<file path="src/rtl/usb_slfifo_pkg.sv">
// Shared definitions for the FX2 slave-FIFO write sequencer.
package usb_slfifo_pkg;

  // Sequencer states
  typedef enum logic [2:0] {
    ST_IDLE   = 3'd0,
    ST_ARM    = 3'd1,
    ST_BURST  = 3'd2,
    ST_COMMIT = 3'd3,
    ST_GAP    = 3'd4
  } state_t;

  // FIFOADR[1:0] endpoint selects
  localparam logic [1:0] FIFOADR_EP2 = 2'b00;
  localparam logic [1:0] FIFOADR_EP4 = 2'b01;
  localparam logic [1:0] FIFOADR_EP6 = 2'b10;
  localparam logic [1:0] FIFOADR_EP8 = 2'b11;

  // Cycles spent with all strobes high after a commit, so FX2 flags settle
  localparam int unsigned GAP_CYCLES = 2;
  // Consecutive not-full samples required before a packet is started
  localparam int unsigned ARM_QUAL   = 2;

  // 16-bit increment that sticks at all-ones instead of wrapping
  function automatic logic [15:0] sat_inc16(input logic [15:0] v);
    logic [15:0] r;
    if (v == 16'hFFFF) begin
      r = v;
    end else begin
      r = v + 16'd1;
    end
    return r;
  endfunction

endpackage

</file>
<file path="src/rtl/usb_slfifo_wr_ctrl.sv">
// Write sequencer for the CY7C68013A slave FIFO (EP6 IN, 16-bit sync mode).
// Takes a valid/ready word stream, writes it into the FX2 FIFO one packet at
// a time, and commits partial packets with PKTEND on idle timeout or disable.
module usb_slfifo_wr_ctrl
  import usb_slfifo_pkg::*;
#(
  parameter int unsigned PKT_WORDS    = 256,
  parameter int unsigned IDLE_TIMEOUT = 1024,
  parameter logic [1:0]  FIFO_ADDR    = FIFOADR_EP6
) (
  input  logic        i_usb_ifclk,
  input  logic        i_usb_reset,
  input  logic        i_enable,
  input  logic [15:0] i_s_data,
  input  logic        i_s_valid,
  output logic        o_s_ready,
  input  logic        i_flag_full_n,
  output logic [15:0] o_usb_fd,
  output logic        o_usb_slwr_n,
  output logic        o_usb_slrd_n,
  output logic        o_usb_sloe_n,
  output logic        o_usb_pktend_n,
  output logic [1:0]  o_usb_fifoadr,
  output logic        o_busy,
  output logic [15:0] o_pkt_cnt
);

  localparam int unsigned       WCNT_W       = $clog2(PKT_WORDS + 1);
  localparam logic [WCNT_W-1:0] LP_PKT_WORDS = WCNT_W'(PKT_WORDS);
  localparam logic [WCNT_W-1:0] LP_WCNT_ZERO = {WCNT_W{1'b0}};
  localparam logic [WCNT_W-1:0] LP_WCNT_ONE  = WCNT_W'(1);
  localparam logic [15:0]       LP_TIMEOUT   = 16'(IDLE_TIMEOUT);
  localparam logic [1:0]        LP_ARM_QUAL  = 2'(ARM_QUAL);
  localparam logic [1:0]        LP_GAP_LAST  = 2'(GAP_CYCLES - 1);

  state_t            r_state;
  state_t            w_state_nxt;
  logic [WCNT_W-1:0] r_wcnt;
  logic [WCNT_W-1:0] w_wcnt_nxt;
  logic [WCNT_W-1:0] w_wcnt_inc;
  logic [15:0]       r_idle;
  logic [15:0]       w_idle_nxt;
  logic [15:0]       w_idle_inc;
  logic [1:0]        r_qual;
  logic [1:0]        w_qual_nxt;
  logic [1:0]        w_qual_inc;
  logic [1:0]        r_gap;
  logic [1:0]        w_gap_nxt;
  logic              r_cphase;
  logic              w_cphase_nxt;

  logic [15:0]       r_fd;
  logic [15:0]       w_fd_nxt;
  logic              r_slwr_n;
  logic              w_slwr_n_nxt;
  logic              r_pktend_n;
  logic              w_pktend_n_nxt;
  logic [15:0]       r_pkt_cnt;
  logic [15:0]       w_pkt_cnt_nxt;
  logic              r_busy;
  logic              r_slrd_n;
  logic              r_sloe_n;
  logic [1:0]        r_fifoadr;

  logic              w_s_ready;
  logic              w_accept;

  // The source may only hand over a word while a packet is open and has room.
  assign w_s_ready  = (r_state == ST_BURST) && (r_wcnt < LP_PKT_WORDS) && i_enable;
  assign w_accept   = w_s_ready && i_s_valid;
  assign w_wcnt_inc = r_wcnt + LP_WCNT_ONE;
  assign w_idle_inc = sat_inc16(r_idle);
  assign w_qual_inc = r_qual + 2'd1;

  // Next-state and next-output decode; strobes idle high unless a cycle asks otherwise.
  always_comb begin
    w_state_nxt    = r_state;
    w_wcnt_nxt     = r_wcnt;
    w_idle_nxt     = r_idle;
    w_qual_nxt     = r_qual;
    w_gap_nxt      = r_gap;
    w_cphase_nxt   = r_cphase;
    w_fd_nxt       = r_fd;
    w_slwr_n_nxt   = 1'b1;
    w_pktend_n_nxt = 1'b1;
    w_pkt_cnt_nxt  = r_pkt_cnt;

    case (r_state)
      ST_IDLE: begin
        w_wcnt_nxt   = LP_WCNT_ZERO;
        w_idle_nxt   = 16'd0;
        w_qual_nxt   = 2'd0;
        w_gap_nxt    = 2'd0;
        w_cphase_nxt = 1'b0;
        if (i_enable) begin
          w_state_nxt = ST_ARM;
        end else begin
          w_state_nxt = ST_IDLE;
        end
      end

      ST_ARM: begin
        // A fresh packet starts only after the FX2 reports room twice in a row.
        w_wcnt_nxt = LP_WCNT_ZERO;
        w_idle_nxt = 16'd0;
        if (!i_enable) begin
          w_qual_nxt  = 2'd0;
          w_state_nxt = ST_IDLE;
        end else if (i_flag_full_n) begin
          if (w_qual_inc == LP_ARM_QUAL) begin
            w_qual_nxt  = 2'd0;
            w_state_nxt = ST_BURST;
          end else begin
            w_qual_nxt  = w_qual_inc;
          end
        end else begin
          w_qual_nxt = 2'd0;
        end
      end

      ST_BURST: begin
        if (w_accept) begin
          // An accepted word is always written; a full packet is auto-committed by the FX2.
          w_fd_nxt     = i_s_data;
          w_slwr_n_nxt = 1'b0;
          w_idle_nxt   = 16'd0;
          if (w_wcnt_inc == LP_PKT_WORDS) begin
            w_wcnt_nxt    = LP_WCNT_ZERO;
            w_pkt_cnt_nxt = r_pkt_cnt + 16'd1;
            w_gap_nxt     = 2'd0;
            w_state_nxt   = ST_GAP;
          end else begin
            w_wcnt_nxt = w_wcnt_inc;
          end
        end else if (!i_enable) begin
          if (r_wcnt != LP_WCNT_ZERO) begin
            w_cphase_nxt = 1'b0;
            w_state_nxt  = ST_COMMIT;
          end else begin
            w_state_nxt  = ST_IDLE;
          end
        end else if (r_wcnt != LP_WCNT_ZERO) begin
          // Partial packet stalled: flush it once the source has been quiet long enough.
          w_idle_nxt = w_idle_inc;
          if (w_idle_inc >= LP_TIMEOUT) begin
            w_cphase_nxt = 1'b0;
            w_state_nxt  = ST_COMMIT;
          end else begin
            w_state_nxt  = ST_BURST;
          end
        end else begin
          w_idle_nxt = 16'd0;
        end
      end

      ST_COMMIT: begin
        // First cycle keeps SLWR high so PKTEND never overlaps a write.
        if (!r_cphase) begin
          w_cphase_nxt = 1'b1;
        end else begin
          w_cphase_nxt   = 1'b0;
          w_pktend_n_nxt = 1'b0;
          w_pkt_cnt_nxt  = r_pkt_cnt + 16'd1;
          w_wcnt_nxt     = LP_WCNT_ZERO;
          w_idle_nxt     = 16'd0;
          w_gap_nxt      = 2'd0;
          w_state_nxt    = ST_GAP;
        end
      end

      ST_GAP: begin
        w_qual_nxt = 2'd0;
        if (r_gap == LP_GAP_LAST) begin
          w_gap_nxt = 2'd0;
          if (i_enable) begin
            w_state_nxt = ST_ARM;
          end else begin
            w_state_nxt = ST_IDLE;
          end
        end else begin
          w_gap_nxt = r_gap + 2'd1;
        end
      end

      default: begin
        w_state_nxt = ST_IDLE;
      end
    endcase
  end

  // State, counters and all pin outputs; reset abandons any open packet.
  always_ff @(posedge i_usb_ifclk) begin
    if (i_usb_reset) begin
      r_state    <= ST_IDLE;
      r_wcnt     <= LP_WCNT_ZERO;
      r_idle     <= 16'd0;
      r_qual     <= 2'd0;
      r_gap      <= 2'd0;
      r_cphase   <= 1'b0;
      r_fd       <= 16'd0;
      r_slwr_n   <= 1'b1;
      r_pktend_n <= 1'b1;
      r_pkt_cnt  <= 16'd0;
      r_busy     <= 1'b0;
      r_slrd_n   <= 1'b1;
      r_sloe_n   <= 1'b1;
      r_fifoadr  <= FIFO_ADDR;
    end else begin
      r_state    <= w_state_nxt;
      r_wcnt     <= w_wcnt_nxt;
      r_idle     <= w_idle_nxt;
      r_qual     <= w_qual_nxt;
      r_gap      <= w_gap_nxt;
      r_cphase   <= w_cphase_nxt;
      r_fd       <= w_fd_nxt;
      r_slwr_n   <= w_slwr_n_nxt;
      r_pktend_n <= w_pktend_n_nxt;
      r_pkt_cnt  <= w_pkt_cnt_nxt;
      r_busy     <= (w_state_nxt != ST_IDLE);
      r_slrd_n   <= 1'b1;
      r_sloe_n   <= 1'b1;
      r_fifoadr  <= FIFO_ADDR;
    end
  end

  assign o_s_ready      = w_s_ready;
  assign o_usb_fd       = r_fd;
  assign o_usb_slwr_n   = r_slwr_n;
  assign o_usb_slrd_n   = r_slrd_n;
  assign o_usb_sloe_n   = r_sloe_n;
  assign o_usb_pktend_n = r_pktend_n;
  assign o_usb_fifoadr  = r_fifoadr;
  assign o_busy         = r_busy;
  assign o_pkt_cnt      = r_pkt_cnt;

endmodule

</file>
<file path="config.mk">
export PLATFORM = ihp-sg13g2
export DESIGN_NAME = usb_slfifo_wr_ctrl
export DESIGN_NICKNAME = d
export VERILOG_FILES = /design/src/rtl/usb_slfifo_pkg.sv /design/src/rtl/usb_slfifo_wr_ctrl.sv
export SDC_FILE = /design/constraint.sdc
export NUM_CORES = 1
export LEC_CHECK = 0
export BUFFER_PORTS_ARGS = -buffer_cell sg13g2_buf_2
export CAP_MARGIN = 10
export CORE_ASPECT_RATIO = 1.2
export CORE_UTILIZATION = 40
export CTS_BUF_LIST = sg13g2_buf_8
export DETAILED_ROUTE_END_ITERATION = 8
export GPL_ROUTABILITY_DRIVEN = 1
export SLEW_MARGIN = 30
export SYNTH_ARGS = -nofsm -noshare
export SYNTH_HDL_FRONTEND = slang
export SYNTH_SLANG_ARGS = --single-unit
</file>
<file path="constraint.sdc">
create_clock -name i_usb_ifclk -period 2 [get_ports i_usb_ifclk]
set_clock_uncertainty 0.05 [all_clocks]
set_input_delay 0.1 -clock i_usb_ifclk [delete_from_list [all_inputs] [get_ports i_usb_ifclk]]
set_output_delay 0.1 -clock i_usb_ifclk [all_outputs]
set_load 0.01 [all_outputs]
</file>
After elaboration in Yosys (flattened, before gate mapping)

Index checks and enable logic that the tools add are counted.
Widths: inputs -> output; s select.

Register bits: 68
Output and inout bits: 40

Add/subtract/negate cells: 5
Magnitude comparators: 2
Equal/unequal tests: 15
Muxes and demuxes: 44
Bitwise gates (word level): 2
Reductions and logical operators: 21

Operators with widths:

| cell                  | number |
|---|---|
| $mux 16               | 8 |
| $pmux 16 s3           | 1 |
| $add 16x1->16 const B | 2 |
| $pmux 16 s2           | 1 |
| $mux 3                | 9 |
| $mux 9                | 3 |
| $pmux 9 s3            | 1 |
| $eq 16x16->1 const B  | 1 |
| $ge 16x11->1 const B  | 1 |
| $mux 2                | 8 |
| $pmux 3 s5            | 1 |
| $reduce_and 4->1      | 3 |
| $add 9x1->9 const B   | 1 |
| $eq 9x9->1 const B    | 1 |
| $lt 9x9->1 const B    | 1 |
| $mux 1                | 9 |
| $reduce_bool 3->1     | 3 |
| $reduce_bool 9->1     | 1 |
| $pmux 2 s4            | 1 |
| $reduce_or 2->1       | 4 |
| $eq 3x2->1 const B    | 2 |
| $ne 2x2->1 const B    | 3 |
| $reduce_and 3->1      | 2 |
| $add 2x1->2 const B   | 2 |
| other kinds (15)      | 20 |

Longest topological paths before layout

Gate-level depths: netlist of run 1.

Word-level depth: 9
Depth in mapped cells: 8

Least setup slack after synthesis of run 1

No wires, ideal clock.

Path kind: register to register
Start point: register r_wcnt[0]
End point: register r_pkt_cnt[9] (netlist: o_pkt_cnt[9])
Setup time: 0.118 ns
Arrival: 1.142 ns
Path slack: 0.690 ns
Stages on the path, launching flop included: 8
Buffers on the path: 2
Clock period less this slack: 1.310 ns
Cells stage by stage: dfrbpq_1 nand3_1 or4_1 a22oi_1 buf_2 buf_8 nand3_1 mux2_1

Longest elaborated chain between the ends: 6
Elaborated cells on any way between the ends: 9

RTL lines:

| element                                                             | line                      | text |
|---|---|---|
| from (decl)                                                         | usb_slfifo_wr_ctrl.sv:38  | `logic [WCNT_W-1:0] r_wcnt;` |
| from (signal assigned)                                              | usb_slfifo_wr_ctrl.sv:210 | `r_wcnt <= w_wcnt_nxt;` |
| parallel branches: the longest is 5 deep, another holds $add 9x1->9 | --                        |  |
| $reduce_and 4->1 (no line) *                                        | --                        |  |
| to (signal assigned)                                                | usb_slfifo_wr_ctrl.sv:218 | `r_pkt_cnt <= w_pkt_cnt_nxt;` |
| to (decl)                                                           | usb_slfifo_wr_ctrl.sv:58  | `logic [15:0] r_pkt_cnt;` |

Mark *: on every way between the ends.
A chain may end at the register's enable or synchronous reset.

Worst setup path after layout of run 1

Start point: register r_wcnt[0]
End point: register r_pkt_cnt[11] (netlist: o_pkt_cnt[11])

Same word-level chain as after synthesis.

==> results of run 1 <==
-- logic make-up (layout without fill, tap and decap cells) --
logic type	after synthesis	in the layout
AOI/OAI and AO/OA	84	84
xor gates and xnor gates	2	2
buffers and inverters	50	153
DFF	68	68
muxes	12	12
other	2	72
and+or+nand+nor	211	211
-- final cells by class --
cell class              instances  area share (%)
clock buffers                  17            4.79
tie cells                      72            6.24
multi-input cells             309            35.3
clock inverters                12           0.780
flip-flops and latches         68            39.8
inverters                      23            1.49
repair buffers                101            11.7
-- sequential cells by signal, indices dropped and copies added, names as in the netlist --
register        count
o_pkt_cnt          16
o_usb_fd           16
r_idle             16
r_wcnt              9
r_state             3
r_gap               2
r_qual              2
o_busy              1
o_usb_pktend_n      1
o_usb_slwr_n        1
r_cphase            1
-- worst reg2reg max path: stages, from the launching register on --
cell and delay [ns]:
dfrbpq_1 0.23, nand3_1 0.20, or4_1 0.28, a22oi_1 0.18
buf_1 0.21, nand4_1 0.16, mux2_1 0.16
-- per-stage QoR --
stage	instances	utilization (%)	setup WS (ns)	cell area, um2	hold WS (ns)
floorplan	499	-	0.690	7160	0.156
global placement	557	48.0	0.447	7650	0.217
detailed placement	557	48.0	0.429	7650	0.221
CTS	601	52.5	0.413	8360	0.00339
global route	602	52.6	0.248	8380	0.0105
finish	602	52.6	0.413	8380	0.0308
-- synth_stat cells, drive strengths merged --
master,count
buf,27
tielo,1
nor2,34
a221oi,7
or4,1
nor3,24
nand2b,5
and3,13
nand2,52
dfrbpq,68
and2,10
and4,3
inv,23
or2,3
or3,1
o21ai,20
a21oi,52
nor4,8
a22oi,1
xnor2,2
a21o,4
mux2,12
nand3b,6
nand3,27
tiehi,1
nand4,7
nor2b,17
-- routing by layer --
layer	vias up	share of wire [%]	global-route usage [%]
Metal4	2	3.1	0.155
Metal1	1801	-	-
Metal3	61	41	9.71
Metal5	-	0	0
Metal2	1492	56	19.0
-- what timing repair did --
item                       4_1_cts  5_1_grt
setup endpoints to repair        0        0
hold endpoints to repair        15        1
hold buffers                    15        1
resized for setup                0        0
-- worst paths after layout --
| kind | to | startpoint | cells past startpoint | slack (ns) |
|---|---|---|---|---|
| worst max-delay path | o_pkt_cnt[11] | r_wcnt[0] | 6 | 0.41 |
| worst min-delay path | r_qual[0] | i_flag_full_n | 3 | 0.03 |
| worst max register to register | o_pkt_cnt[11] | r_wcnt[0] | 6 | 0.41 |
| worst min register to register | r_qual[1] | r_qual[1] | 2 | 0.23 |
-- power groups by stage --
stage | logic [W] | clock network (W) | registers [W]
floorplan | 0.0000404 | 0 | 0.00185
global placement | 0.0000622 | 0 | 0.00186
detailed placement | 0.0000629 | 0 | 0.00186
CTS | 0.0000808 | 0.00107 | 0.00184
global route | 0.0000950 | 0.00113 | 0.00184
finish | 0.0000853 | 0.00104 | 0.00184
==> impl_metrics.json, run 1 <==
{
  "nNetsFinal": 613,
  "clk_pin_slew_ns": 0.03,
  "dp_hpwl_um": 9850,
  "failed_checks": "max-fanout violations",
  "clkSinkCount": 68,
  "cts_inserted_buffers": 17,
  "path_cells": "nand3_1 > or4_1 > a22oi_1 > buf_1 > nand4_1 > mux2_1",
  "ys_top_cells_by_area": "dfrbpq_1 50%, a21oi_1 7.1%, nand2_1 5.7%, nor2_1 3.7%, nand3_1 3.7%",
  "hold_violations": 0,
  "p_leak_nw": 504,
  "p_int_w": 0.00251,
  "cp_data_required_time_ns": 2.06,
  "syn_avg_cell_area_um2": 15.5,
  "yosys.area_share.simple_pct": 28.4,
  "cts_tree": "done",
  "wl_metal3_um": 5320,
  "cts-root-buf": "buf_8",
  "coreArea_um2": 15900,
  "worstSetupPathType": "reg -> reg",
  "worstPathMaxFanout": 8,
  "critPathBufInv": 1,
  "start_util_pct": 41.7,
  "finalSetupTns_ns": 0,
  "dieHeight_um": 176,
  "switching_share_pct": 15.4,
  "p_clk_share_pct": 35.2,
  "endpoint_kind": "register",
  "insertion_delay_ns": 0.23,
  "ctsHtreeMaxLevel": 4,
  "drc_errors": 0,
  "pin_count": 61,
  "critPathTopFamily": "simple AND/OR/NAND/NOR gates",
  "drt-pass1-iter-count": 4,
  "synth_cells": 429,
  "rows": 36,
  "post_drt_wl_per_cell_um": 21.7,
  "synth_compound_area_share_pct": 12.3,
  "power_switching_w": 0.000457,
  "synthesis.area_um2": 6650,
  "gr-total-overflow": 0,
  "area_growth_pct": 26.0,
  "wl_metal2_um": 7370,
  "max_freq_mhz": 630,
  "seq_area_um2": 3330,
  "grt_setup_unrepaired": "false",
  "relSlewSlack_pct": 83.6,
  "gp_congestion": 0.512,
  "critPathSlowestCell": "or4_1",
  "cp.arrival_ns": 1.64,
  "num_tap_cells": 0,
  "layout_commonest_cell": "tiehi",
  "routed_wl_um": 13100,
  "grt_pass1_vias": 3370,
  "min_period_ns": 1.59,
  "synth_cell_types": 32,
  "drt_iter0_drc": 203,
  "die-area_um2": 26900,
  "yosys.area.top_type": "dfrbpq_1",
  "routed-wl-metal4_um": 400,
  "combPwrFrac_pct": 2.9,
  "drtAntennaViolNets": 0,
  "seq_area_frac_synth_pct": 50.1,
  "routed_via_density": 5.57,
  "io_buffers": 56,
  "yosys_register_bits": 68,
  "n_fill_cell": 949,
  "drive_above_1_share_pct": 12.5,
  "n_antenna_cell": 0,
  "gr-usage-all-layers_pct": 6.90,
  "finalSetupViolCount": 0,
  "antenna_found_initial": 0,
  "clockBufferDepth": 2,
  "synthMuxAreaShare_pct": 3.27,
  "power_density_nw_per_um2": 354,
  "p_total_w": 0.00297,
  "cts_setup_buffers": 0,
  "drv_cap": 0,
  "num_vias": 3356,
  "final_cell_mix": "71 x tiehi, 68 x dfrbpq_1, 56 x buf_2",
  "multi_input_area_um2": 2950,
  "start_kind": "register",
  "slowest_delay_ns": 0.28,
  "grt_first_pass_wirelength_um": 21400,
  "synth_comb_area_leader": "simple AND/OR/NAND/NOR gates",
  "status": "finished with violations",
  "period_share_pct": 79.4,
  "synth-xor-area-share_pct": 0.437,
  "synth_top_cell_area_share_pct": 50.1,
  "die_x_um": 153,
  "ir_drop_mv": 5.20,
  "worst_pin_slew_ns": 0.412,
  "hold_class": "in -> reg",
  "grt_max_degree": 17,
  "sequentialPowerShare_pct": 62.0,
  "drv_slew": 0,
  "drv_fanout": 1,
  "ys_warn_count": 1
}
(Power assumes the default switching activity.)
==> run 2, diff against run 1 <==
clock period = 1.5 ns   (was 2 ns; I/O delays follow)
==> run 2 against run 1 <==
The flow still finishes with violations (max-fanout violations); first-iteration DRC count shrank 25%; sequential power increased by 33%; count of clock-buffer cells in the layout is the same; non-clock buffer count is 15 higher; via count rose by 2.7%; cell area is 1.7% higher; combinational power rose by 34%; flip-flop and latch count unchanged; cell count grew 2.5%; total power increased by 33%; sequential share of layout area shrank 0.65 points; core utilization is 0.88 points higher.
==> impl_metrics.json, run 2 (same netlist as run 1, synthesis figures left out) <==
{
  "n_fill_cell": 924,
  "hold_violations": 0,
  "num_tap_cells": 0,
  "cp_data_required_time_ns": 1.56,
  "die_x_um": 153,
  "grt_first_pass_wirelength_um": 20900,
  "grt_setup_unrepaired": "false",
  "clockBufferDepth": 2,
  "finalSetupViolCount": 0,
  "n_antenna_cell": 0,
  "drtAntennaViolNets": 0,
  "fin_cells": 617,
  "placement.cell_area_um2": 7760,
  "routed_wl_um": 12800,
  "antenna_found_initial": 0,
  "relSlewSlack_pct": 85.3,
  "worstSetupPathType": "reg -> reg",
  "rows": 36,
  "p_leak_nw": 500,
  "status": "finished with violations",
  "worst_pin_slew_ns": 0.370,
  "hold_class": "in -> reg",
  "dieHeight_um": 176,
  "start_util_pct": 41.7,
  "start_kind": "register",
  "drt_iter0_drc": 153,
  "die-area_um2": 26900,
  "fin_area_um2": 8520,
  "finalSetupTns_ns": 0,
  "post_drt_wl_per_cell_um": 20.8,
  "drc_errors": 0,
  "gp_congestion": 0.530,
  "worst_slack_ns": 0.124,
  "num_vias": 3447,
  "ir_drop_mv": 5.63,
  "path_cells": "nand3_1 > or4_1 > a22oi_1 > buf_2 > nand4_1 > mux2_1",
  "critPathBufInv": 1,
  "io_buffers": 56,
  "ctsHtreeMaxLevel": 4,
  "min_period_ns": 1.38,
  "drv_cap": 0,
  "worstPathMaxFanout": 8,
  "gr-usage-all-layers_pct": 6.76,
  "cts_inserted_buffers": 17,
  "gr-total-overflow": 0,
  "place_inst": 570,
  "final_cell_mix": "71 x tiehi, 68 x dfrbpq_1, 59 x buf_2",
  "slowest_delay_ns": 0.23,
  "clk_pin_slew_ns": 0.03,
  "cts-root-buf": "buf_8",
  "nNetsFinal": 628,
  "cts_tree": "done",
  "critPathTopFamily": "simple AND/OR/NAND/NOR gates",
  "cp.arrival_ns": 1.43,
  "period_share_pct": 91.8,
  "layout_commonest_cell": "tiehi",
  "routed_via_density": 5.59,
  "dp_slack_ns": 0.112,
  "grt_max_degree": 17,
  "endpoint_kind": "register",
  "failed_checks": "max-fanout violations",
  "power_density_nw_per_um2": 463,
  "drt-pass1-iter-count": 4,
  "max_freq_mhz": 727,
  "dp_hpwl_um": 9870,
  "coreArea_um2": 15900,
  "drv_fanout": 1,
  "area_growth_pct": 28.1,
  "rrSetupSlack_ns": 0.12,
  "critPathSlowestCell": "dfrbpq_1",
  "grt_pass1_vias": 3413,
  "clkSinkCount": 68,
  "drive_above_1_share_pct": 12.8,
  "drv_slew": 0,
  "insertion_delay_ns": 0.23,
  "pin_count": 61
}
[run 2: final cells by class]
| class | instances | area (um2) | share of cell area, % |
|---|---|---|---|
| clock buffers | 17 | 401 | 4.71 |
| clock inverters | 12 | 65.3 | 0.767 |
| inverters | 23 | 125 | 1.47 |
| multi-input cells | 309 | 2950 | 34.7 |
| flip-flops and latches | 68 | 3330 | 39.1 |
| tie cells | 72 | 523 | 6.13 |
| repair buffers | 116 | 1120 | 13.1 |
[run 2: final timing paths]
check                                 start       endpoint  cells after the start
worst max-delay path              r_wcnt[5]   o_pkt_cnt[6]                      6
worst max register to register    r_wcnt[5]   o_pkt_cnt[6]                      6
worst min-delay path            i_usb_reset  o_pkt_cnt[15]                      3
worst min register to register     r_gap[1]       r_gap[1]                      1
[run 2: layer usage]
metal,up-vias,GRT usage (%),routed length [um]
Metal1,1838,-,-
Metal2,1527,18.4,7130
Metal3,82,9.77,5290
Metal4,0,0.0343,414
Metal5,-,0,0
[run 2: report_power, final]
group / internal [W] / switching, W
combinational: 0.0000511 / 0.0000630
sequential: 0.00245 / 0.00000191
clock: 0.000847 / 0.000528
[run 2: timing repair]
item,CTS,global route
gates resized for setup,0,2
setup buffers,0,1
hold buffers,17,0
endpoints found under the hold margin,17,0
setup endpoints to repair,0,3
[run 2: metrics by stage]
stage                     power, W  hold WS, ns  utilization [%]
after floorplan            0.00253        0.131                -
after global placement     0.00256        0.197             48.7
after detailed placement   0.00256        0.199             48.7
after CTS                  0.00398       0.0559             53.4
after global routing       0.00409       0.0523             53.4
final                      0.00394       0.0631             53.4
[run 2: tightest hold or removal path: cells and delay by family]
| kind | cells | cell delay (ns) |
|---|---|---|
| AND/OR/NAND/NOR | 1 | 0.04 |
| buffers and inverters | 1 | 0.08 |
| multiplexers | 1 | 0.11 |
==> run 3, diff against run 2 <==
RECOVER_POWER = 50   (was unset)
==> run 3 against run 2 <==
The flow still finishes with violations (max-fanout violations); non-clock buffer count stayed put; total power about the same; highest routed layer unchanged; critical path depth stayed put.
==> impl_metrics.json, run 3 (same netlist as run 1, synthesis figures left out) <==
{
  "n_antenna_cell": 0,
  "max_freq_mhz": 731,
  "start_kind": "register",
  "drv_cap": 0,
  "grt_first_pass_wirelength_um": 20900,
  "die_x_um": 153,
  "wl_metal3_um": 5300,
  "drive_above_1_share_pct": 7.13,
  "period_share_pct": 91.2,
  "cts-root-buf": "buf_8",
  "slowest_delay_ns": 0.23,
  "cts_inserted_buffers": 17,
  "io_buffers": 56,
  "drv_slew": 0,
  "post_drt_wl_per_cell_um": 20.8,
  "gp_congestion": 0.530,
  "clk_pin_slew_ns": 0.03,
  "p_total_w": 0.00394,
  "coreArea_um2": 15900,
  "relSlewSlack_pct": 85.2,
  "power_density_nw_per_um2": 466,
  "drt_iter0_drc": 163,
  "antenna_found_initial": 0,
  "min_period_ns": 1.37,
  "rows": 36,
  "wl_metal2_um": 7110,
  "failed_checks": "max-fanout violations",
  "worstPathMaxFanout": 8,
  "finalSetupTns_ns": 0,
  "gr-total-overflow": 0,
  "num_vias": 3451,
  "routed_via_density": 5.59,
  "die-area_um2": 26900,
  "hold_depth": 3,
  "nNetsFinal": 628,
  "hold_class": "in -> reg",
  "num_tap_cells": 0,
  "dp_hpwl_um": 9870,
  "clockBufferDepth": 2,
  "status": "finished with violations",
  "layout_commonest_cell": "buf_1",
  "final_cell_mix": "74 x buf_1, 71 x tiehi, 68 x dfrbpq_1",
  "area_growth_pct": 27.1,
  "gr-usage-all-layers_pct": 6.76,
  "pin_count": 61,
  "reg2reg_depth": 6,
  "grt_max_degree": 17,
  "ctsHtreeMaxLevel": 4,
  "hold_violations": 0,
  "drtAntennaViolNets": 0,
  "insertion_delay_ns": 0.23,
  "cp_data_required_time_ns": 1.56,
  "dieHeight_um": 176,
  "grt_pass1_vias": 3413,
  "start_util_pct": 41.7,
  "grt_setup_unrepaired": "false",
  "worstSetupPathType": "reg -> reg",
  "clkSinkCount": 68,
  "drc_errors": 0,
  "worst_pin_slew_ns": 0.370,
  "cp.arrival_ns": 1.42,
  "cts_tree": "done",
  "routed_wl_um": 12800,
  "drv_fanout": 1,
  "critPathSlowestCell": "dfrbpq_1",
  "p_leak_nw": 498,
  "path_cells": "nand3_1 > or4_1 > a22oi_1 > buf_2 > nand4_1 > mux2_1",
  "ir_drop_mv": 5.63,
  "drt-pass1-iter-count": 4,
  "finalSetupViolCount": 0,
  "endpoint_kind": "register",
  "routed-wl-metal4_um": 413
}
run 3: cell types whose count changed in the layout (fill, tap and decap cells not counted):
cell / change
buf_2: -35
buf_1: +35
run 3: path summary, 6_finish.rpt:
kind               start       endpoint  slack (ns)
max            r_wcnt[5]   o_pkt_cnt[6]        0.13
min          i_usb_reset  o_pkt_cnt[15]        0.07
max reg2reg    r_wcnt[5]   o_pkt_cnt[6]        0.13
min reg2reg     r_gap[1]       r_gap[1]        0.23
run 3: power by group:
group / switching (W) / total, W / internal, W
combinational: 0.0000630 / 0.000114 / 0.0000508
sequential: 0.00000190 / 0.00245 / 0.00245
clock: 0.000529 / 0.00138 / 0.000847
total: 0.000594 / 0.00394 / 0.00335
run 3: per-stage QoR:
stage,instances,hold WS (ns),utilization [%],setup WS (ns),instance area [um2]
finish,617,0.0650,53.1,0.133,8460
global route,617,0.0523,53.1,0.0144,8460
CTS,616,0.0559,53.4,0.0886,8510
detailed placement,570,0.199,48.7,0.112,7760
global placement,570,0.197,48.7,0.152,7760
floorplan,499,0.131,-,0.190,7160
run 3: critical path: cells and delay by family, from the launching register on:
kind / cells / cell delay (ns)
compound gates: 1 / 0.12
buf+inv: 1 / 0.16
flops: 1 / 0.23
mux: 1 / 0.17
simple gates: 3 / 0.52
run 3: repair_timing:
item | 4_1_cts | 5_1_grt
hold endpoints to repair | 17 | 0
setup endpoints to repair | 0 | 3
setup buffers | 0 | 1
hold buffers | 17 | 0
resized for setup | 0 | 2
run 3: layout make-up:
class                           count  area (um2)
Fill cell                         947        7480
Sequential cell                    68        3330
Multi-Input combinational cell    309        2950
Timing Repair Buffer              116        1060
Tie cell                           72         523
Clock buffer                       17         401
Inverter                           23         125
Clock inverter                     12        65.3
run 3: per-layer routing:
layer   vias to the layer above  track usage (%)  share of wire, %
Metal4                        0           0.0343               3.2
Metal5                        -                0                 0
Metal2                     1527             18.4                55
Metal3                       85             9.77                41
Metal1                     1839                -                 -
